The PDK used here is ASAP7 with modified .lib files: the timing, capacitance and power values were changed, while the .lef, .gds and wire RC files are unchanged. All results below are for the modified .lib, and differ from what the original PDK gives.

==> config.mk <==
export PLATFORM = asap7
export DESIGN_NAME = axi4_burst_master
export DESIGN_NICKNAME = d
export VERILOG_FILES = /design/src/rtl/axi4_burst_master.sv
export SDC_FILE = /design/constraint.sdc
export NUM_CORES = 1
export LEC_CHECK = 0
export BUFFER_PORTS_ARGS = -buffer_cell BUFx4_ASAP7_75t_R
export CORE_ASPECT_RATIO = 1.1
export CORE_UTILIZATION = 44
export CORNER = TC
export DETAILED_ROUTE_END_ITERATION = 8
export PLACE_DENSITY_LB_ADDON = 0.1
export RECOVER_POWER = 25
export SLEW_MARGIN = 30
export SYNTH_ARGS = -nofsm -noshare
export SYNTH_HDL_FRONTEND = slang
export SYNTH_SLANG_ARGS = --single-unit
export TC_NLDM_LIB_FILES = /design/modified/asap7sc7p5t_AO_RVT_TT_nldm_211120.lib /design/modified/asap7sc7p5t_INVBUF_RVT_TT_nldm_220122.lib /design/modified/asap7sc7p5t_OA_RVT_TT_nldm_211120.lib /design/modified/asap7sc7p5t_SIMPLE_RVT_TT_nldm_211120.lib /design/modified/asap7sc7p5t_SEQ_RVT_TT_nldm_220123.lib
==> constraint.sdc <==
# times in ps, capacitances in fF
create_clock -name ACLK -period 410 [get_ports ACLK]
set_input_delay 82 -clock ACLK [delete_from_list [all_inputs] [get_ports ACLK]]
set_output_delay 82 -clock ACLK [all_outputs]
set_load 10 [all_outputs]
==> src/rtl/axi4_burst_master.sv <==
// Command-driven AXI4 master: one INCR burst per command on AW/W/B or AR/R,
// one transaction outstanding, completion reported with the aggregated response.
module axi4_burst_master #(
    parameter int unsigned DATA_WIDTH = 32,
    parameter int unsigned ADDR_WIDTH = 16
) (
    input  logic                  ACLK,
    input  logic                  ARESETn,
    // command
    input  logic                  cmd_valid,
    output logic                  cmd_ready,
    input  logic                  cmd_write,
    input  logic [ADDR_WIDTH-1:0] cmd_addr,
    input  logic [7:0]            cmd_len,
    input  logic [2:0]            cmd_size,
    // write-data stream
    input  logic [DATA_WIDTH-1:0] wd_data,
    input  logic                  wd_valid,
    output logic                  wd_ready,
    // read-data stream
    output logic [DATA_WIDTH-1:0] rd_data,
    output logic                  rd_valid,
    output logic                  rd_last,
    input  logic                  rd_ready,
    // completion
    output logic                  done_valid,
    output logic [1:0]            done_resp,
    output logic                  done_err,
    // AXI4 write address / data / response
    output logic [ADDR_WIDTH-1:0] AWADDR,
    output logic [7:0]            AWLEN,
    output logic [2:0]            AWSIZE,
    output logic                  AWVALID,
    input  logic                  AWREADY,
    output logic [DATA_WIDTH-1:0] WDATA,
    output logic                  WVALID,
    output logic                  WLAST,
    input  logic                  WREADY,
    input  logic [1:0]            BRESP,
    input  logic                  BVALID,
    output logic                  BREADY,
    // AXI4 read address / data
    output logic [ADDR_WIDTH-1:0] ARADDR,
    output logic [7:0]            ARLEN,
    output logic [2:0]            ARSIZE,
    output logic                  ARVALID,
    input  logic                  ARREADY,
    input  logic [DATA_WIDTH-1:0] RDATA,
    input  logic [1:0]            RRESP,
    input  logic                  RLAST,
    input  logic                  RVALID,
    output logic                  RREADY
);

    localparam int unsigned CNT_W = 9;

    typedef enum logic [2:0] {
        S_IDLE,
        S_AW,
        S_W,
        S_B,
        S_AR,
        S_R,
        S_DONE
    } state_t;

    state_t           state;
    logic [CNT_W-1:0] cnt;
    logic [7:0]       len_q;

    logic             w_phase;
    logic             r_phase;
    logic             at_len;
    logic [CNT_W-1:0] cnt_inc;
    logic             w_beat;
    logic             r_beat;

    assign w_phase = (state == S_W);
    assign r_phase = (state == S_R);
    assign at_len  = (cnt == CNT_W'(len_q));
    // Beat counter saturates so runaway read bursts cannot wrap back to a legal count
    assign cnt_inc = (cnt == {CNT_W{1'b1}}) ? cnt : cnt + CNT_W'(1);

    // Data channels are combinational pass-throughs, gated off outside their phase
    assign WVALID   = w_phase & wd_valid;
    assign WDATA    = w_phase ? wd_data : '0;
    assign WLAST    = w_phase & at_len;
    assign wd_ready = w_phase & WREADY;
    assign w_beat   = WVALID & WREADY;

    assign RREADY   = r_phase & rd_ready;
    assign rd_valid = r_phase & RVALID;
    assign rd_data  = r_phase ? RDATA : '0;
    assign rd_last  = r_phase & RLAST;
    assign r_beat   = RVALID & RREADY;

    always_ff @(posedge ACLK or negedge ARESETn) begin
        if (!ARESETn) begin
            state      <= S_IDLE;
            cnt        <= '0;
            len_q      <= '0;
            cmd_ready  <= 1'b0;
            done_valid <= 1'b0;
            done_resp  <= 2'b00;
            done_err   <= 1'b0;
            AWADDR     <= '0;
            AWLEN      <= '0;
            AWSIZE     <= '0;
            AWVALID    <= 1'b0;
            BREADY     <= 1'b0;
            ARADDR     <= '0;
            ARLEN      <= '0;
            ARSIZE     <= '0;
            ARVALID    <= 1'b0;
        end else begin
            case (state)
                S_IDLE: begin
                    cmd_ready <= 1'b1;
                    if (cmd_valid && cmd_ready) begin
                        cmd_ready <= 1'b0;
                        len_q     <= cmd_len;
                        cnt       <= '0;
                        done_resp <= 2'b00;
                        done_err  <= 1'b0;
                        if (cmd_write) begin
                            AWADDR  <= cmd_addr;
                            AWLEN   <= cmd_len;
                            AWSIZE  <= cmd_size;
                            AWVALID <= 1'b1;
                            state   <= S_AW;
                        end else begin
                            ARADDR  <= cmd_addr;
                            ARLEN   <= cmd_len;
                            ARSIZE  <= cmd_size;
                            ARVALID <= 1'b1;
                            state   <= S_AR;
                        end
                    end
                end
                S_AW: begin
                    if (AWREADY) begin
                        AWVALID <= 1'b0;
                        state   <= S_W;
                    end
                end
                S_W: begin
                    if (w_beat) begin
                        cnt <= cnt_inc;
                        if (at_len) begin
                            BREADY <= 1'b1;
                            state  <= S_B;
                        end
                    end
                end
                S_B: begin
                    if (BVALID) begin
                        BREADY     <= 1'b0;
                        done_resp  <= BRESP;
                        done_valid <= 1'b1;
                        state      <= S_DONE;
                    end
                end
                S_AR: begin
                    if (ARREADY) begin
                        ARVALID <= 1'b0;
                        state   <= S_R;
                    end
                end
                S_R: begin
                    if (r_beat) begin
                        cnt <= cnt_inc;
                        if (RRESP > done_resp) begin
                            done_resp <= RRESP;
                        end
                        // Early RLAST, or a beat past the requested length without RLAST
                        if ((RLAST && !at_len) || (!RLAST && (cnt >= CNT_W'(len_q)))) begin
                            done_err <= 1'b1;
                        end
                        if (RLAST) begin
                            done_valid <= 1'b1;
                            state      <= S_DONE;
                        end
                    end
                end
                S_DONE: begin
                    done_valid <= 1'b0;
                    cmd_ready  <= 1'b1;
                    state      <= S_IDLE;
                end
                default: begin
                    state <= S_IDLE;
                end
            endcase
        end
    end

endmodule

==> asap7_excerpts/config.mk <==
# From asap7/config.mk (excerpt)
# The design's config.mk overrides what is set with ?=.
export DONT_USE_CELLS          = *x1p*_ASAP7* *xp*_ASAP7*
export DONT_USE_CELLS          += SDF* ICG*
export PLACE_DENSITY ?= 0.60
export MIN_ROUTING_LAYER       ?= M2
export MIN_CLK_ROUTING_LAYER   ?= M4
export MAX_ROUTING_LAYER       ?= M7
==> asap7_excerpts/tech.lef <==
# From asap7/lef/asap7_tech_1x_201209.lef (excerpt)
LAYER M2
  TYPE ROUTING ;
  DIRECTION HORIZONTAL ;
  WIDTH 0.018 ;
  PITCH 0.045 0.036 ;
END M2
LAYER M3
  TYPE ROUTING ;
  DIRECTION VERTICAL ;
  PITCH 0.036 ;
  WIDTH 0.018 ;
END M3
LAYER M4
  TYPE ROUTING ;
  DIRECTION HORIZONTAL ;
  PITCH 0.048 ;
  WIDTH 0.024 ;
END M4
LAYER M5
  TYPE ROUTING ;
  DIRECTION VERTICAL ;
  PITCH 0.048 ;
  WIDTH 0.024 ;
END M5
LAYER M6
  TYPE ROUTING ;
  DIRECTION HORIZONTAL ;
  PITCH 0.064 ;
  WIDTH 0.032 ;
END M6
LAYER M7
  TYPE ROUTING ;
  DIRECTION VERTICAL ;
  PITCH 0.064 ;
  WIDTH 0.032 ;
  TYPE ROUTING ;
  DIRECTION VERTICAL ;
END M7
# From asap7/lef/asap7sc7p5t_28_R_1x_220121a.lef (excerpt)
SITE asap7sc7p5t
  CLASS CORE ;
  SIZE 0.054 BY 0.270 ;
END asap7sc7p5t
==> asap7_excerpts/setRC.tcl <==
# From asap7/setRC.tcl (excerpt)
# Resistance in kohm and capacitance in fF, per um of wire. Final timing uses extracted values instead.
set_layer_rc -layer M2 -resistance 4.62311E-02 -capacitance 1.84542E-01
set_layer_rc -layer M3 -resistance 3.63251E-02 -capacitance 1.53955E-01
set_layer_rc -layer M4 -resistance 2.03083E-02 -capacitance 1.89434E-01
set_layer_rc -layer M5 -resistance 1.93005E-02 -capacitance 1.71593E-01
set_layer_rc -layer M6 -resistance 1.18619E-02 -capacitance 1.76146E-01
set_layer_rc -layer M7 -resistance 1.25311E-02 -capacitance 1.47030E-01
set_wire_rc -signal -resistance 3.23151E-02 -capacitance 1.73323E-01
set_wire_rc -clock -resistance 5.13971E-02 -capacitance 1.44549E-01
==> asap7_excerpts/modified/cells.lib <==
/* modified .lib (not the original values) */
/* Excerpt of the modified library that the flow read. Cells: for some kinds of gate, the type with
   the most instances after synthesis of run 1. It also covers part of the worst setup path after
   layout of run 1. Delay tables are given for some arcs of that path, cut to the rows and columns
   near its slews and loads. Where several tables fit an arc's edges, the slowest sets its delay;
   tables that set no delay on this path are left out. Further tables are examples, with their first
   few index points only. Units and nominal conditions, the same in each file, are given once.
   Everything else is left out. */
/* /design/modified/asap7sc7p5t_AO_RVT_TT_nldm_211120.lib (modified) */
library (asap7sc7p5t_AO_RVT_TT_nldm_211120) {
  delay_model : table_lookup;
  capacitive_load_unit (1,ff);
  leakage_power_unit : "1pW";
  time_unit : "1ps";
  voltage_unit : "1V";
  input_threshold_pct_fall : 50;
  input_threshold_pct_rise : 50;
  nom_voltage : 0.7;
  output_threshold_pct_fall : 50;
  output_threshold_pct_rise : 50;
  slew_lower_threshold_pct_fall : 10;
  slew_lower_threshold_pct_rise : 10;
  slew_upper_threshold_pct_fall : 90;
  slew_upper_threshold_pct_rise : 90;
  lu_table_template (delay_template_7x7_x1) {
    variable_1 : input_net_transition;
    variable_2 : total_output_net_capacitance;
  }
  power_lut_template (power_template_7x7_x1) {
    variable_1 : input_transition_time;
    variable_2 : total_output_net_capacitance;
  }
  cell (AO21x1_ASAP7_75t_R) {
    area : 0.08748;
    leakage_power () {
      value : 67.9465;
    }
    pin (Y) {
      direction : output;
      function : "(A1 * A2) + (B)";
      timing () {
        related_pin : "A1";
        timing_sense : positive_unate;
        timing_type : combinational;
        cell_rise (delay_template_7x7_x1) {
          index_1 ("5, 10");
          index_2 ("0.72, 1.44, 2.88");
          values ( \
            "23.7282, 28.3854, 36.8481", \
            "25.3048, 29.9598, 38.4147" \
          );
        }
      }
      internal_power () {
        related_pin : "B";
        when : "(!A1 * !A2)";
        rise_power (power_template_7x7_x1) {
          index_1 ("5, 10");
          index_2 ("0.72, 1.44");
          values ( \
            "0.0646861, 0.0672806", \
            "0.0620237, 0.0644717" \
          );
        }
      }
    }
    pin (A1) {
      direction : input;
      capacitance : 0.472621;
    }
    pin (A2) {
      direction : input;
      capacitance : 0.484517;
    }
    pin (B) {
      direction : input;
      capacitance : 0.485126;
    }
  }
}
/* /design/modified/asap7sc7p5t_INVBUF_RVT_TT_nldm_220122.lib (modified) */
library (asap7sc7p5t_INVBUF_RVT_TT_nldm_211120) {
  lu_table_template (delay_template_7x7_x1) {
    variable_1 : input_net_transition;
    variable_2 : total_output_net_capacitance;
  }
  cell (BUFx2_ASAP7_75t_R) {
    area : 0.0729;
    leakage_power () {
      value : 77.7628;
    }
    pin (Y) {
      direction : output;
      function : "A";
    }
    pin (A) {
      direction : input;
      capacitance : 0.432766;
    }
  }
  cell (BUFx3_ASAP7_75t_R) {
    area : 0.08748;
    pin (Y) {
      direction : output;
      function : "A";
      timing () {
        related_pin : "A";
        timing_sense : positive_unate;
        timing_type : combinational;
        cell_fall (delay_template_7x7_x1) {
          index_1 ("20, 40, 80");
          index_2 ("1.44, 2.88");
          values ( \
            "27.9686, 30.7802", \
            "35.8503, 38.8082", \
            "46.7385, 49.9207" \
          );
        }
      }
    }
    pin (A) {
      direction : input;
      capacitance : 0.509968;
    }
  }
  cell (INVx1_ASAP7_75t_R) {
    area : 0.04374;
    leakage_power () {
      value : 39.3923;
    }
    pin (Y) {
      direction : output;
      function : "!A";
      timing () {
        related_pin : "A";
        timing_sense : negative_unate;
        timing_type : combinational;
        cell_rise (delay_template_7x7_x1) {
          index_1 ("5, 10, 20");
          index_2 ("0.72, 1.44");
          values ( \
            "10.7061, 15.2539", \
            "13.484, 18.0046", \
            "17.9695, 23.6663" \
          );
        }
      }
    }
    pin (A) {
      direction : input;
      capacitance : 0.576533;
    }
  }
}
/* /design/modified/asap7sc7p5t_OA_RVT_TT_nldm_211120.lib (modified) */
library (asap7sc7p5t_OA_RVT_TT_nldm_211120) {
  lu_table_template (delay_template_7x7_x1) {
    variable_1 : input_net_transition;
    variable_2 : total_output_net_capacitance;
  }
  cell (OA211x2_ASAP7_75t_R) {
    area : 0.11664;
    leakage_power () {
      value : 69.7162;
    }
    pin (Y) {
      direction : output;
      function : "(A1 * B * C) + (A2 * B * C)";
      timing () {
        related_pin : "B";
        timing_sense : positive_unate;
        timing_type : combinational;
        when : "(A1 * !A2 * C)";
        cell_rise (delay_template_7x7_x1) {
          index_1 ("10, 20");
          index_2 ("1.44, 2.88");
          values ( \
            "33.5099, 38.4389", \
            "36.3562, 41.2828" \
          );
        }
      }
    }
    pin (A1) {
      direction : input;
      capacitance : 0.375831;
    }
    pin (A2) {
      direction : input;
      capacitance : 0.398019;
    }
    pin (B) {
      direction : input;
      capacitance : 0.303235;
    }
    pin (C) {
      direction : input;
      capacitance : 0.31143;
    }
  }
}
/* /design/modified/asap7sc7p5t_SIMPLE_RVT_TT_nldm_211120.lib (modified) */
library (asap7sc7p5t_SIMPLE_RVT_TT_nldm_211120) {
  lu_table_template (delay_template_7x7_x1) {
    variable_1 : input_net_transition;
    variable_2 : total_output_net_capacitance;
  }
  power_lut_template (power_template_7x7_x1) {
    variable_1 : input_transition_time;
    variable_2 : total_output_net_capacitance;
  }
  cell (AND2x2_ASAP7_75t_R) {
    area : 0.08748;
    leakage_power () {
      value : 58.4165;
    }
    pin (Y) {
      direction : output;
      function : "(A * B)";
      internal_power () {
        related_pin : "B";
        rise_power (power_template_7x7_x1) {
          index_1 ("5, 10");
          index_2 ("1.44, 2.88");
          values ( \
            "0.173346, 0.181194", \
            "0.169998, 0.177759" \
          );
        }
      }
    }
    pin (A) {
      direction : input;
      capacitance : 0.410827;
    }
    pin (B) {
      direction : input;
      capacitance : 0.447374;
    }
  }
  cell (AND5x2_ASAP7_75t_R) {
    area : 0.2916;
    pin (Y) {
      direction : output;
      function : "(A * B * C * D * E)";
      timing () {
        related_pin : "A";
        timing_sense : positive_unate;
        timing_type : combinational;
        cell_rise (delay_template_7x7_x1) {
          index_1 ("10, 20, 40, 80");
          index_2 ("5.76, 11.52");
          values ( \
            "49.8509, 65.4675", \
            "52.8736, 68.4877", \
            "59.0762, 74.6912", \
            "67.6168, 83.6768" \
          );
        }
      }
    }
    pin (A) {
      direction : input;
      capacitance : 0.847803;
    }
    pin (B) {
      direction : input;
      capacitance : 0.806625;
    }
    pin (C) {
      direction : input;
      capacitance : 0.831145;
    }
    pin (D) {
      direction : input;
      capacitance : 0.805475;
    }
    pin (E) {
      direction : input;
      capacitance : 0.794694;
    }
  }
  cell (MAJx2_ASAP7_75t_R) {
    area : 0.13122;
    leakage_power () {
      value : 112.085;
    }
    pin (Y) {
      direction : output;
      function : "(A * B) + (A * C) + (B * C)";
      timing () {
        related_pin : "A";
        timing_sense : positive_unate;
        timing_type : combinational;
        cell_rise (delay_template_7x7_x1) {
          index_1 ("5, 10");
          index_2 ("1.44, 2.88");
          values ( \
            "29.4388, 34.6626", \
            "31.4427, 36.6561" \
          );
        }
      }
    }
    pin (A) {
      direction : input;
      capacitance : 0.507975;
    }
    pin (B) {
      direction : input;
      capacitance : 0.958553;
    }
    pin (C) {
      direction : input;
      capacitance : 0.815159;
    }
  }
  cell (NAND2x1_ASAP7_75t_R) {
    area : 0.08748;
    leakage_power () {
      value : 39.2313;
    }
    pin (Y) {
      direction : output;
      function : "(!A) + (!B)";
      timing () {
        related_pin : "A";
        timing_sense : negative_unate;
        timing_type : combinational;
        cell_rise (delay_template_7x7_x1) {
          index_1 ("5, 10, 20");
          index_2 ("0.72, 1.44");
          values ( \
            "13.1789, 16.9435", \
            "15.3575, 19.2456", \
            "20.0034, 23.8182" \
          );
        }
      }
    }
    pin (A) {
      direction : input;
      capacitance : 0.70303;
    }
    pin (B) {
      direction : input;
      capacitance : 0.703135;
    }
  }
  cell (NOR2x1_ASAP7_75t_R) {
    area : 0.08748;
    leakage_power () {
      value : 57.444;
    }
    pin (Y) {
      direction : output;
      function : "(!A * !B)";
      timing () {
        related_pin : "A";
        timing_sense : negative_unate;
        timing_type : combinational;
        cell_rise (delay_template_7x7_x1) {
          index_1 ("5, 10");
          index_2 ("0.72, 1.44, 2.88");
          values ( \
            "17.9476, 23.3731, 34.0614", \
            "20.8552, 26.3235, 37.0674" \
          );
        }
      }
    }
    pin (A) {
      direction : input;
      capacitance : 0.791074;
    }
    pin (B) {
      direction : input;
      capacitance : 0.803572;
    }
  }
  cell (OR2x2_ASAP7_75t_R) {
    area : 0.08748;
    leakage_power () {
      value : 58.5725;
    }
    pin (Y) {
      direction : output;
      function : "(A) + (B)";
      timing () {
        related_pin : "A";
        timing_sense : positive_unate;
        timing_type : combinational;
        cell_rise (delay_template_7x7_x1) {
          index_1 ("5, 10, 20");
          index_2 ("1.44, 2.88, 5.76");
          values ( \
            "20.3722, 24.0869, 30.7321", \
            "22.3147, 26.047, 32.6952", \
            "26.0224, 29.7065, 36.352" \
          );
        }
      }
    }
    pin (A) {
      direction : input;
      capacitance : 0.430709;
    }
    pin (B) {
      direction : input;
      capacitance : 0.442649;
    }
  }
  cell (TIEHIx1_ASAP7_75t_R) {
    area : 0.04374;
    leakage_power () {
      value : 0.640088;
    }
    pin (H) {
      direction : output;
      function : "1";
    }
  }
  cell (XNOR2x2_ASAP7_75t_R) {
    area : 0.16038;
    leakage_power () {
      value : 115.903;
    }
    pin (Y) {
      direction : output;
      function : "(A * B) + (!A * !B)";
      timing () {
        related_pin : "B";
        timing_sense : negative_unate;
        timing_type : combinational;
        when : "!A";
        cell_rise (delay_template_7x7_x1) {
          index_1 ("10, 20");
          index_2 ("1.44, 2.88");
          values ( \
            "35.0901, 38.961", \
            "38.6122, 42.5123" \
          );
        }
      }
    }
    pin (A) {
      direction : input;
      capacitance : 0.797577;
    }
    pin (B) {
      direction : input;
      capacitance : 0.771085;
    }
  }
}
/* /design/modified/asap7sc7p5t_SEQ_RVT_TT_nldm_220123.lib (modified) */
library (asap7sc7p5t_SEQ_RVT_TT_nldm_220123) {
  lu_table_template (delay_template_7x7) {
    variable_1 : input_net_transition;
    variable_2 : total_output_net_capacitance;
  }
  power_lut_template (passive_power_template_7x1) {
    variable_1 : input_transition_time;
  }
  cell (DFFASRHQNx1_ASAP7_75t_R) {
    area : 0.37908;
    leakage_power () {
      value : 126.964;
    }
    pin (QN) {
      direction : output;
      function : "IQN";
      timing () {
        related_pin : "CLK";
        timing_sense : non_unate;
        timing_type : rising_edge;
        cell_fall (delay_template_7x7) {
          index_1 ("20, 40, 80");
          index_2 ("0.72, 1.44");
          values ( \
            "99.8502, 109.997", \
            "109.695, 119.855", \
            "123.961, 134.154" \
          );
        }
      }
    }
    pin (CLK) {
      direction : input;
      capacitance : 0.430496;
      internal_power () {
        when : "(!D * !RESETN * !SETN * !QN)";
        rise_power (passive_power_template_7x1) {
          index_1 ("5, 10");
          values ( \
            "0.224292, 0.221851" \
          );
        }
      }
    }
    pin (D) {
      direction : input;
      capacitance : 0.522361;
    }
    pin (RESETN) {
      direction : input;
      capacitance : 0.688005;
    }
    pin (SETN) {
      direction : input;
      capacitance : 1.00389;
    }
    ff (IQN,IQNN) {
      clear : "!SETN";
      clocked_on : "CLK";
      next_state : "!D";
      preset : "!RESETN";
    }
  }
}
Results with the modified .lib:
Word-level counts from Yosys, hierarchy flattened
Index checks and enable logic that the tools add are counted.
Widths: inputs -> output; s select.
{ "op_classes": {"addsub": 1, "bitwise_logic": 9, "eq_ne": 20, "n_reduce_logical": 26, "mux": 44, "n_lt_le_gt_ge": 2} }
{ "ops": {"columns": ["op", "count"], "rows": [
  ["$mux 32", 2],
  ["$mux 9", 4],
  ["$mux 3", 9],
  ["$pmux 9 s3", 1],
  ["$reduce_and 4->1", 6],
  ["$pmux 3 s6", 1],
  ["$mux 1", 16],
  ["$ne 2x2->1 const B", 7],
  ["$ne 2x1->1 const B", 5],
  ["$pmux 1 s2", 5],
  ["$reduce_bool 2->1", 5],
  ["$add 9x1->9 const B", 1],
  ["$eq 3x3->1 const B", 3],
  ["$eq 9x8->1", 1],
  ["$eq 9x9->1 const B", 1],
  ["$ge 9x8->1", 1],
  ["$reduce_bool 3->1", 3],
  ["$and 1x1->1", 8],
  ["$mux 2", 4],
  ["$reduce_and 8->1", 1],
  ["$eq 3x2->1 const B", 2],
  ["$pmux 2 s3", 1],
  ["$reduce_and 3->1", 2],
  ["$reduce_and 5->1", 1],
  ["9 further kinds", 12]
]} }
{ "totals": {"out_inout_bits": 132, "in_bits": 107, "word_cells": 118, "register_bits": 82} }

Depth between registers and ports, before layout
Gate-level depths: netlist of run 1.
{ "depth": {"ltp_word": 7, "mapped_depth": 9} }

Worst setup path before layout of run 1
No wires, ideal clock.
{ "synth_timing": {"path_type": "register to register", "start": "register cnt[0]", "end": "register BREADY", "period_less_slack_ps": 445.8, "required_ps": 368.6, "slack_ps": -35.8, "arrival_time_ps": 404.4, "path_stages_with_launch": 7, "cell_sequence": "DFFASRHQNx1 INVx1 OA22x2 AND5x1 AND3x1 AND3x1 OA21x2"} }
{ "synth_between": {"elab_chain_len": 3} }
{ "synth_rtl": {"columns": ["item", "line", "text"], "rows": [
  ["start, declared", "68", "logic [CNT_W-1:0] cnt;"],
  ["start signal, assigned", "148", "cnt <= cnt_inc;"],
  ["start signal, assigned", "171", "cnt <= cnt_inc;"],
  ["$eq 9x8->1", "80", "assign at_len = (cnt == CNT_W'(len_q));"],
  ["$ne 2x1->1 (no line)", null, null],
  ["$reduce_and 4->1 (no line)", null, null],
  ["end signal, assigned", "110", "BREADY <= 1'b0;"],
  ["end signal, assigned", "150", "BREADY <= 1'b1;"],
  ["end signal, assigned", "157", "BREADY <= 1'b0;"],
  ["end, declared", "41", "output logic BREADY,"]
]} }
No other way between the ends.
A chain may end at the register's enable or synchronous reset.

Worst setup path after layout of run 1
{ "layout_timing": {"start": "register cnt[3]", "end": "output port WLAST"} }
{ "layout_between": {"elab_chain_len": 2} }
{ "layout_rtl": {"columns": ["item", "line", "text"], "rows": [
  ["$eq 9x8->1", "80", null],
  ["$and 1x1->1", "87", "assign WLAST = w_phase & at_len;"],
  ["end, declared", "37", "output logic WLAST,"]
]} }
No other way between the ends.

Use of the excerpt's cells after synthesis of run 1
{ "synth_cells_by_type": {"columns": ["cell_type", "count", "area_um2"], "rows": [
  ["DFFASRHQNx1", 82, 31.085],
  ["AND2x2", 77, 6.736],
  ["INVx1", 77, 3.368],
  ["AO21x1", 74, 6.474],
  ["NOR2x1", 43, 3.762],
  ["BUFx2", 21, 1.531],
  ["NAND2x1", 12, 1.050],
  ["OA211x2", 6, 0.700],
  ["OR2x2", 5, 0.437],
  ["XNOR2x2", 4, 0.642],
  ["BUFx3", 4, 0.350],
  ["MAJx2", 1, 0.131],
  ["TIEHIx1", 1, 0.044],
  ["types not in the excerpt (25)", 97, 10.673],
  ["total", 504, 66.981]
]} }

Slew, load and delay along the final worst setup path of run 1
Extracted parasitics: loads include the wires, and delays are computed at the effective capacitance, not at the whole load.
{ "layout_path_start": {"path_type": "register to output", "launch_clk_at_ps": 80.4} }
{ "layout_arcs": {"columns": ["cell_type", "pins", "edges", "input_wire_delay_ps", "input_slew_ps", "load_fF", "arc_delay_ps"], "rows": [
  ["DFFASRHQNx1", "CLK -> QN", "rise -> fall", 0.0, 32.6, 1.40, 115.6],
  ["BUFx3", "A -> Y", "fall -> fall", 0.1, 47.3, 2.01, 38.9],
  ["XNOR2x2", "B -> Y", "fall -> rise", 0.3, 13.7, 1.31, 36.0],
  ["OA211x2", "B -> Y", "rise -> rise", 0.2, 14.7, 2.56, 38.5],
  ["AND5x2", "A -> Y", "rise -> rise", 0.6, 24.5, 2.21, 44.6],
  ["AND3x4", "A -> Y", "rise -> rise", 0.3, 23.9, 2.97, 36.7],
  ["BUFx12f", "A -> Y", "rise -> rise", 0.4, 17.5, 11.15, 26.5]
]} }
{ "layout_capture": {"arrival_time_ps": 421.6, "required_ps": 328.0, "slack_ps": -93.6} }

Results with the modified .lib:
==> qor.yml, run 1 <==
run_status:
  status: "finished with violations"
  violations: "negative setup slack"
critical_path:
  crit_chain: "BUFx3 > XNOR2x2 > OA211x2 > AND5x2 > AND3x4 > BUFx12f"
  r2r_slack_ps: -58
  cp-end-kind: "primary output"
  crit_path_start_kind: "flip-flop"
  critPathSlowestCell: "DFFASRHQNx1"
  cp.arrival_ps: 422
  worstReg2RegEnd: "done_resp[0]"
  r2r_start: "state[1]"
  required_ps: 328
  crit_path_start: "cnt[3]"
  worstPathMaxFanout: 2
  cpPeakStageDelay_ps: 116
  reg2reg_depth: 10
  critPathKind: "reg2out"
clock_tree:
  cts_max_level: 3
  cts_tree: "done"
  cts_sinks: 82
  cts_inserted_buffers: 9
  clk_path_buf_depth: 2
  clockRootBuffer: "BUFx4"
  clkLatencyLatePin_ps: 80
  clkTransAtPathRegs_ps: 33
power:
  switching_share: 0.4935
  power.density_mw_per_mm2: 15570
  clock_power_share: 0.065
  leakage_nw: 86.00
  irDropWorstVdd_uv: 4317
  power.total_mw: 2.014
  p_switching_mw: 0.9938
  seqPwrFrac: 0.190
  comb_power_share: 0.745
  internal_power_mw: 1.020
drt:
  wirelength_mm: 2.694
  first_pass_iters: 3
  drtIter0Drc: 138
  wl_per_cell_um: 2.673
  vias: 6932
  post-route-drc-count: 0
  ant_nets: 0
  vias_per_cell: 6.877
logic_synthesis:
  synthXorXnorAreaFrac: 0.009578
  synth-seq-cells: 82
  syn-mean-instance-area_um2: 0.1329
  synth_comb_area_leader: "simple AND/OR/NAND/NOR gates"
  synth_area_leaders: "DFFASRHQNx1 (46%), AND2x2 (10%), AO21x1 (9.7%)"
  synth.top_cell.area_share: 0.4641
  yosys.area.top_type: "DFFASRHQNx1"
  syn_inst: 504
  synth_simple_gate_area_share: 0.2547
  netlist_area_um2: 66.98
  ys_seq_area_frac: 0.4641
  synth-compound-area-share: 0.1776
  synth_fa_ha_area_frac: 0.001959
  synth.distinct_cells: 38
  yosys_warnings: 1
final_layout:
  diodes: 0
  fin_util: 0.8699
  drive_gt1_frac: 0.5481
  final_area_um2: 129.4
  area_delta_synth_final_pct: 93.12
  nets: 1016
  fillers: 482
sta:
  drv_slew: 0
  hold-worst-slack_ps: 20.66
  tightest_slew_ps: 200.7
  finalHoldViolations: 0
  timing.fmax_mhz: 1986
  finalSetupViolations: 142
  setup_tns_ps: -6006
  layout_setup_ws_ps: -93.62
  post-route-min-period_ps: 503.6
  slew_headroom: 0.3729
  rsz0062_at_grt: "yes"
  clock_skew_ps: 4.816
  fin_crit_sh: 1.228
die:
  dieArea_um2: 205.6
  die_y_um: 14.94
  io_pins: 239
  row_count: 47
  start_util: 0.4504
  die_width_um: 13.76
  coreArea_um2: 148.7
global_route:
  overflow: 0
  grt_first_pass_wirelength_mm: 3.340
  grt.total_usage: 0.1276
  grt_pass1_vias: 6025
  grt_max_degree: 37
placement:
  placed_cell_area_um2: 103.6
  io_buffers: 238
  dp_hpwl_mm: 1.471
  place_congestion: 0.5947
hold_path:
  min_path_type: "in2async"
flow_run:
  max_cap_violations: 0
## what timing repair did
item / 4_1_cts / 5_1_grt
hold buffers: 3 / 0
cloned: 5 / 11
resized for setup: 241 / 118
pin swaps: 40 / 47
setup endpoints to repair: 79 / 136
endpoints found under the hold margin: 13 / 0
setup buffers: 23 / 19
## power by group through the flow
stage                     sequential, mW  clock, mW  combinational (mW)
after detailed placement           0.375          0                1.16
after floorplan                    0.372          0               0.855
after global routing               0.388      0.138                1.53
final                              0.382      0.131                1.50
after CTS                          0.370      0.131                1.34
after global placement             0.374          0                1.15
## Yosys cell counts
master	n
AO22x1	2
INVx2	2
AND2x2	77
AO222x2	1
OR4x1	4
BUFx2	21
AND4x1	5
AND5x1	2
NAND3x1	1
OR3x1	3
BUFx12f	1
TIEHIx1	1
BUFx4f	1
INVx4	1
NAND2x1	12
AOI211x1	2
AOI21x1	5
AOI221x1	2
OAI22x1	3
OAI21x1	6
INVx1	77
OA22x2	1
XNOR2x2	4
BUFx6f	2
MAJx2	1
AO21x2	1
AO32x1	4
OA21x2	5
OA211x2	6
AOI22x1	4
OR5x1	1
DFFASRHQNx1	82
AND3x1	37
OR2x2	5
AO21x1	74
AND2x4	1
BUFx3	4
NOR2x1	43
## worst max path at each step
stage | to | slack, ps | depth (start not counted)
final | WLAST | -94 | 6
after global routing | WLAST | -99 | 6
after CTS | WLAST | -84 | 6
after detailed placement | WLAST | -15 | 6
after global placement | WLAST | -10 | 6
after floorplan | cnt[7] | -19 | 8
## cell families (layout without fill, tap and decap cells)
family	Yosys count	after routing
xor+xnor	4	4
other cells	1	82
buf+inv	109	437
flops	82	82
fa+ha+maj	1	1
compound gates	116	116
simple gates	191	192
## through the flow
stage,worst slack (ps),std cells
after CTS,-84.25,980
after floorplan,-19.05,585
after detailed placement,-15.31,933
after global routing,-99.30,1008
after global placement,-10.06,931
final,-93.62,1008
## metal layers
layer	GRT usage	wire, µm
M2	0.2763	837
M3	0.2637	1408
M4	0.04643	343
M5	0.03661	105
M6	0	0
M7	0	0
## area by class of cell
cell class	instances	area (µm²)	area share
Tie cell	82	3.587	0.02773
Tap cell	94	2.741	0.02119
Clock buffer	11	1.152	0.008904
Clock inverter	5	0.4520	0.003494
Multi-Input combinational cell	313	36.67	0.2835
Timing Repair Buffer	341	49.97	0.3863
Sequential cell	82	31.08	0.2403
Inverter	80	3.703	0.02863
## sequential cells by signal, indices dropped and copies added, names as in the netlist
signal	count
ARADDR	16
ARLEN	8
ARSIZE	3
ARVALID	1
AWADDR	16
AWLEN	8
AWSIZE	3
AWVALID	1
BREADY	1
cmd_ready	1
cnt	9
done_err	1
done_resp	2
done_valid	1
len_q	8
state	3
## critical path: cells and delay by family (launching register included)
family	cells	cell delay, ps
flip-flops	1	116
AO/OA/AOI/OAI	1	38
buffers and inverters	2	65
XOR/XNOR	1	36
AND/OR/NAND/NOR	2	81
## layout by cell type, fill, tap and decap left out, drive strengths merged, types with 6 or more instances in the layout
master,synthesis,layout
OAI21,6,6
NAND2,12,12
TIEHI,1,82
AND3,37,37
DFFASRHQN,82,82
BUF,29,352
NOR2,43,43
OA211,6,6
INV,80,85
AO21,75,75
AND2,78,79
No activity file was read; power rests on OpenSTA's default activity.
==> run 2, diff against run 1 <==
- SETUP_SLACK_MARGIN: unset -> 2.0
Results with the modified .lib:
==> run 2 against run 1 <==
The run still ends with negative setup slack unresolved; critical endpoint unchanged; non-clock buffer count did not move; sequential share of layout area about the same; register-to-register slack about the same; first-iteration DRC count is 12% lower; critical path depth is 1 lower; largest cell class unchanged; worst setup slack better by 2.3 ps; worst hold slack got worse by 4.4 ps; clock-buffer cell count stayed put; sequential power about the same; flip-flop and latch count is the same.
==> qor.yml, run 2 (same netlist as run 1, synthesis figures left out) <==
critical_path:
  worstPathMaxFanout: 4
  crit_chain: "INVx1 > OA211x2 > AND2x2 > AND3x4 > BUFx12f"
  cp-end-kind: "primary output"
  reg2reg_depth: 11
  critPathKind: "reg2out"
  setup.worst_path.end: "WLAST"
  required_ps: 328
  path_depth: 5
  worstReg2RegEnd: "done_resp[0]"
  r2r_slack_ps: -57
  r2r_start: "state[2]"
  critPathSlowestCell: "DFFASRHQNx1"
  path_delay_family: "flip-flops"
  crit_path_start: "cnt[7]"
  crit_buf_inv: 2
  cp.arrival_ps: 419
  crit_path_start_kind: "flip-flop"
  cpPeakStageDelay_ps: 127
clock_tree:
  cts_sinks: 82
  clkLatencyLatePin_ps: 81
  cts_tree: "done"
  clkTransAtPathRegs_ps: 33
  cts_inserted_buffers: 9
  cts_max_level: 3
  clockRootBuffer: "BUFx4"
  clk_path_buf_depth: 2
die:
  die_width_um: 13.76
  io_pins: 239
  coreArea_um2: 148.7
  row_count: 47
  start_util: 0.4504
  die_y_um: 14.94
  dieArea_um2: 205.6
global_route:
  grt_max_degree: 37
  overflow: 0
  grt.total_usage: 0.1335
  grt_pass1_vias: 6087
  grt_first_pass_wirelength_mm: 3.454
final_layout:
  diodes: 0
  fin_cells: 1008
  final_common_cell: "BUFx4"
  largest_registers: "ARADDR (16), AWADDR (16), cnt (9)"
  final_cell_mix: "BUFx4 (179), BUFx12f (90), DFFASRHQNx1 (82), TIEHIx1 (82), INVx1 (75)"
  fin_util: 0.8692
  nets: 1016
  drive_gt1_frac: 0.5492
  fillers: 497
  area_delta_synth_final_pct: 92.97
sta:
  setup_tns_ps: -5784
  clock_skew_ps: 4.729
  slew_headroom: 0.3671
  finalSetupViolations: 142
  post-route-min-period_ps: 501.3
  layout_setup_ws_ps: -91.35
  fin_crit_sh: 1.223
  rsz0062_at_grt: "yes"
  finalHoldViolations: 0
  drv_slew: 0
  tightest_slew_ps: 202.5
  timing.fmax_mhz: 1995
run_status:
  status: "finished with violations"
  violations: "negative setup slack"
power:
  power.density_mw_per_mm2: 15630
  irDropWorstVdd_uv: 4553
  leakage_nw: 85.66
drt:
  wl_per_cell_um: 2.693
  vias_per_cell: 6.900
  drtIter0Drc: 121
  first_pass_iters: 4
  vias: 6955
  post-route-drc-count: 0
  wirelength_mm: 2.715
  ant_nets: 0
placement:
  dp.cells: 933
  place_ws_ps: -15.31
  dp_hpwl_mm: 1.471
  place_congestion: 0.5947
  io_buffers: 238
hold_path:
  min_path_type: "in2async"
flow_run:
  max_cap_violations: 0
[run 2: area by class of cell]
type                       instances  area [µm²]  area share
tie                               82       3.587     0.02775
tap                               94       2.741     0.02121
clock inverter                     5      0.4520    0.003497
clock buffer                      11       1.152    0.008911
timing repair buffer             341       49.79      0.3852
inverter                          80       3.689     0.02854
multi-input combinational        313       36.76      0.2844
sequential                        82       31.08      0.2405
[run 2: worst min-delay path by stage]
stage | from | cells after the start | slack, ps | to
floorplan | ARESETn | 0 | 45 | ARADDR[0]
global placement | done_valid | 1 | 103 | done_valid
detailed placement | ARESETn | 1 | 77 | cnt[5]
CTS | ARESETn | 3 | 16 | done_resp[1]
global route | ARESETn | 3 | 13 | AWSIZE[0]
finish | ARESETn | 3 | 16 | AWADDR[14]
[run 2: what timing repair did]
action | in CTS | in global routing
setup endpoints to repair | 85 | 117
hold buffers | 3 | 0
cloned | 7 | 9
resized for setup | 249 | 111
pin swaps | 42 | 43
hold endpoints to repair | 13 | 0
setup buffers | 26 | 16
[run 2: worst register-to-register path, stage by stage (launching register included)]
cell         delay (ps)
DFFASRHQNx1         113
BUFx3                37
INVx3                14
AND3x4               36
BUFx12f              31
BUFx12f              28
BUFx6f               25
BUFx6f               23
AO32x1               46
NAND2x2              24
AOI221x1             30
AOI21x1              29
[run 2: per-layer routing]
layer / GRT usage / routed length [µm] / vias to the layer above
M7: 0 / 0 / -
M6: 0 / 0 / 0
M5: 0.04178 / 105 / 0
M4: 0.04146 / 324 / 130
M3: 0.2836 / 1436 / 722
M2: 0.2835 / 849 / 3751
M1: - / - / 2352
[run 2: where the power goes]
group,leakage [nW],switching (mW),total (mW),internal (mW)
combinational,78.4,0.845,1.51,0.662
sequential,6.04,0.0710,0.383,0.312
clock,1.18,0.0816,0.130,0.0485
total,85.7,0.998,2.02,1.02
[run 2: per-stage QoR]
stage / area [µm²] / total power, mW / hold WS (ps)
after floorplan: 74.39 / 1.227 / 45.18
after global routing: 129.3 / 2.065 / 13.33
after global placement: 102.9 / 1.524 / 103.1
after detailed placement: 103.6 / 1.538 / 77.29
after CTS: 120.1 / 1.851 / 15.62
final: 129.3 / 2.021 / 16.27
==> run 3, diff against run 2 <==
- ABC_AREA: unset -> 1
- CORE_UTILIZATION: 44 -> 45
- HOLD_SLACK_MARGIN: unset -> 12.0
Results with the modified .lib:
==> run 3 against run 2 <==
Synthesized cell count increased by 13%; register-to-register slack got worse by 19 ps; largest power group unchanged; combinational power increased by 17%; synthesized area increased by 8.8%; sequential power decreased by 5%; die area increased by 5.5%; the flow still finishes with violations (negative setup slack); total power increased by 12%; worst setup slack got worse by 23 ps; critical path depth increased by 3; wire length increased by 6.4%; design area increased by 6.2%.
==> qor.yml, run 3 <==
sta:
  rsz0062_at_grt: "yes"
  clock_skew_ps: 6.688
  fin_crit_sh: 1.278
  timing.fmax_mhz: 1908
  finalHoldViolations: 0
  post-route-min-period_ps: 524.0
  drv_slew: 0
  slew_headroom: 0.4010
  finalSetupViolations: 150
  tightest_slew_ps: 191.7
  layout_setup_ws_ps: -114.0
final_layout:
  final_cell_mix: "BUFx4 (177), DFFASRHQNx1 (82), TIEHIx1 (82), BUFx12f (79), INVx1 (77)"
  nets: 1103
  final_area_um2: 137.2
  fillers: 573
  drive_gt1_frac: 0.5465
  fin_util: 0.8576
  final_common_cell: "BUFx4"
  diodes: 0
  area_delta_synth_final_pct: 88.37
  largest_registers: "ARADDR (16), AWADDR (16), cnt (9)"
critical_path:
  path_delay_family: "simple AND/OR/NAND/NOR gates"
  crit_buf_inv: 2
  crit_path_start_kind: "flip-flop"
  worstPathMaxFanout: 3
  cp.arrival_ps: 442
  crit_chain: "INVx2 > NAND2x1 > AND2x4 > NAND2x2 > NOR2x2 > NAND3x2 > NOR2x2 > BUFx6f"
  r2r_start: "state[0]"
  cpPeakStageDelay_ps: 131
  cp-end-kind: "primary output"
  required_ps: 328
  reg2reg_depth: 14
  r2r_slack_ps: -76
  crit_top_cell: "NOR2x2"
  worstReg2RegEnd: "cnt[1]"
  critPathKind: "reg2out"
  critPathSlowestCell: "DFFASRHQNx1"
flow_run:
  max_cap_violations: 0
global_route:
  overflow: 0
  grt_max_degree: 37
  grt.total_usage: 0.1547
  grt_pass1_vias: 7255
  grt_first_pass_wirelength_mm: 4.075
power:
  power.density_mw_per_mm2: 16540
  leakage_nw: 86.98
  power.total_mw: 2.270
  irDropWorstVdd_uv: 5108
clock_tree:
  cts_inserted_buffers: 9
  clkTransAtPathRegs_ps: 38
  cts_tree: "done"
  clkLatencyLatePin_ps: 83
  cts_max_level: 3
  clk_path_buf_depth: 2
  cts_sinks: 82
  clockRootBuffer: "BUFx4"
die:
  dieArea_um2: 216.8
  coreArea_um2: 160.0
  die_y_um: 15.34
  die_width_um: 14.13
  row_count: 49
  start_util: 0.4553
  io_pins: 239
run_status:
  violations: "negative setup slack"
  status: "finished with violations"
logic_synthesis:
  synth_area_leaders: "DFFASRHQNx1 (43%), AND3x1 (11%), AO21x1 (7.3%)"
  synth-seq-cells: 82
  netlist_area_um2: 72.86
  yosys.area.top_type: "DFFASRHQNx1"
  synth.distinct_cells: 35
  synth_commonest_cells: "AND3x1 (92), INVx1 (90), DFFASRHQNx1 (82)"
  synthArstFlopShare: 1.000
  yosysMostFrequentCell: "AND3x1"
  syn_inst: 570
  synth.top_cell.area_share: 0.4267
  ys_seq_area_frac: 0.4267
  syn-mean-instance-area_um2: 0.1278
  yosys_warnings: 1
  yosys_most_used_dff: "DFFASRHQNx1"
drt:
  wl_per_cell_um: 2.628
  post-route-drc-count: 0
  ant_nets: 0
  vias: 7402
  first_pass_iters: 3
  vias_per_cell: 6.735
  wirelength_mm: 2.888
  drtIter0Drc: 110
placement:
  place_congestion: 0.5865
  place_ws_ps: -28.38
  io_buffers: 238
  placed_cell_area_um2: 112.7
  dp_hpwl_mm: 1.643
hold_path:
  min_path_type: "in2async"
[run 3: cell count changes after synthesis, moves of 8 or more]
cell	change
AND2x2	-36
AO21x1	-13
AND3x1	+55
INVx1	+13
BUFx2	+8
NAND2x2	+10
OR3x1	+10
NAND2x1	+38
NOR2x1	-40
OAI21x1	+15
[run 3: layout make-up]
type	count	area, µm²	area share
timing repair buffer	371	51.51	0.3753
multi-input combinational	347	41.38	0.3015
sequential	82	31.08	0.2265
inverter	103	5.190	0.03782
tie	82	3.587	0.02613
tap	98	2.858	0.02082
clock buffer	10	1.035	0.007543
clock inverter	6	0.5978	0.004356
[run 3: metrics by stage]
stage	setup TNS [ps]	hold WS (ps)	std cells
after floorplan	-964.5	45.18	651
after global placement	-215.4	92.44	1012
after detailed placement	-620.1	77.59	1014
after CTS	-7372	18.20	1090
after global routing	-10669	18.76	1099
final	-9517	21.20	1099
[run 3: worst reg2reg max path, stage by stage, from the launching register on]
cell and delay [ps]:
DFFASRHQNx1 133, BUFx3 46, BUFx6f 27, BUFx6f 25
AND3x4 31, NAND2x2 19, NAND2x2 15, INVx2 20
NAND2x2 17, INVx2 16, OAI21x1 26, INVx5 28
BUFx6f 32, NAND2x2 12, OAI21x1 11
[run 3: cell families (layout without fill, tap and decap cells)]
kind of cell | Yosys count | count (layout) | synth area share
DFF | 82 | 82 | 0.4267
adders and majority gates | 1 | 1 | 0.001801
AOI/OAI and AO/OA | 109 | 109 | 0.1513
and+or+nand+nor | 230 | 231 | 0.2950
other | 1 | 82 | 0.0006004
buffers and inverters | 141 | 490 | 0.1115
xor gates and xnor gates | 6 | 6 | 0.01321
[run 3: worst max path at each step]
| stage | cells past startpoint | to | from |
|---|---|---|---|
| global route | 8 | WLAST | cnt[4] |
| CTS | 8 | WLAST | cnt[3] |
| global placement | 11 | cnt[8] | state[0] |
| detailed placement | 6 | rd_last | state[2] |
| finish | 8 | WLAST | cnt[4] |
| floorplan | 10 | cnt[6] | state[1] |
[run 3: timing repair]
action,in CTS,in global routing
gates cloned,22,1
hold buffers,2,0
setup endpoints to repair,112,150
pin swaps,57,53
hold endpoints to repair,12,0
gates resized for setup,320,45
setup buffers,36,16
[run 3: per-layer routing]
metal	routed length, µm	vias to the layer above	track usage
M7	0	-	0
M6	0	0	0
M5	181	0	0.05870
M4	319	163	0.04563
M3	1584	661	0.3620
M2	802	3982	0.2811
M1	-	2596	-
[run 3: power breakdown]
group / total [mW] / switching, mW / internal [mW]
Clock: 0.134 / 0.0872 / 0.0467
Combinational: 1.77 / 1.02 / 0.753
Sequential: 0.364 / 0.0463 / 0.318
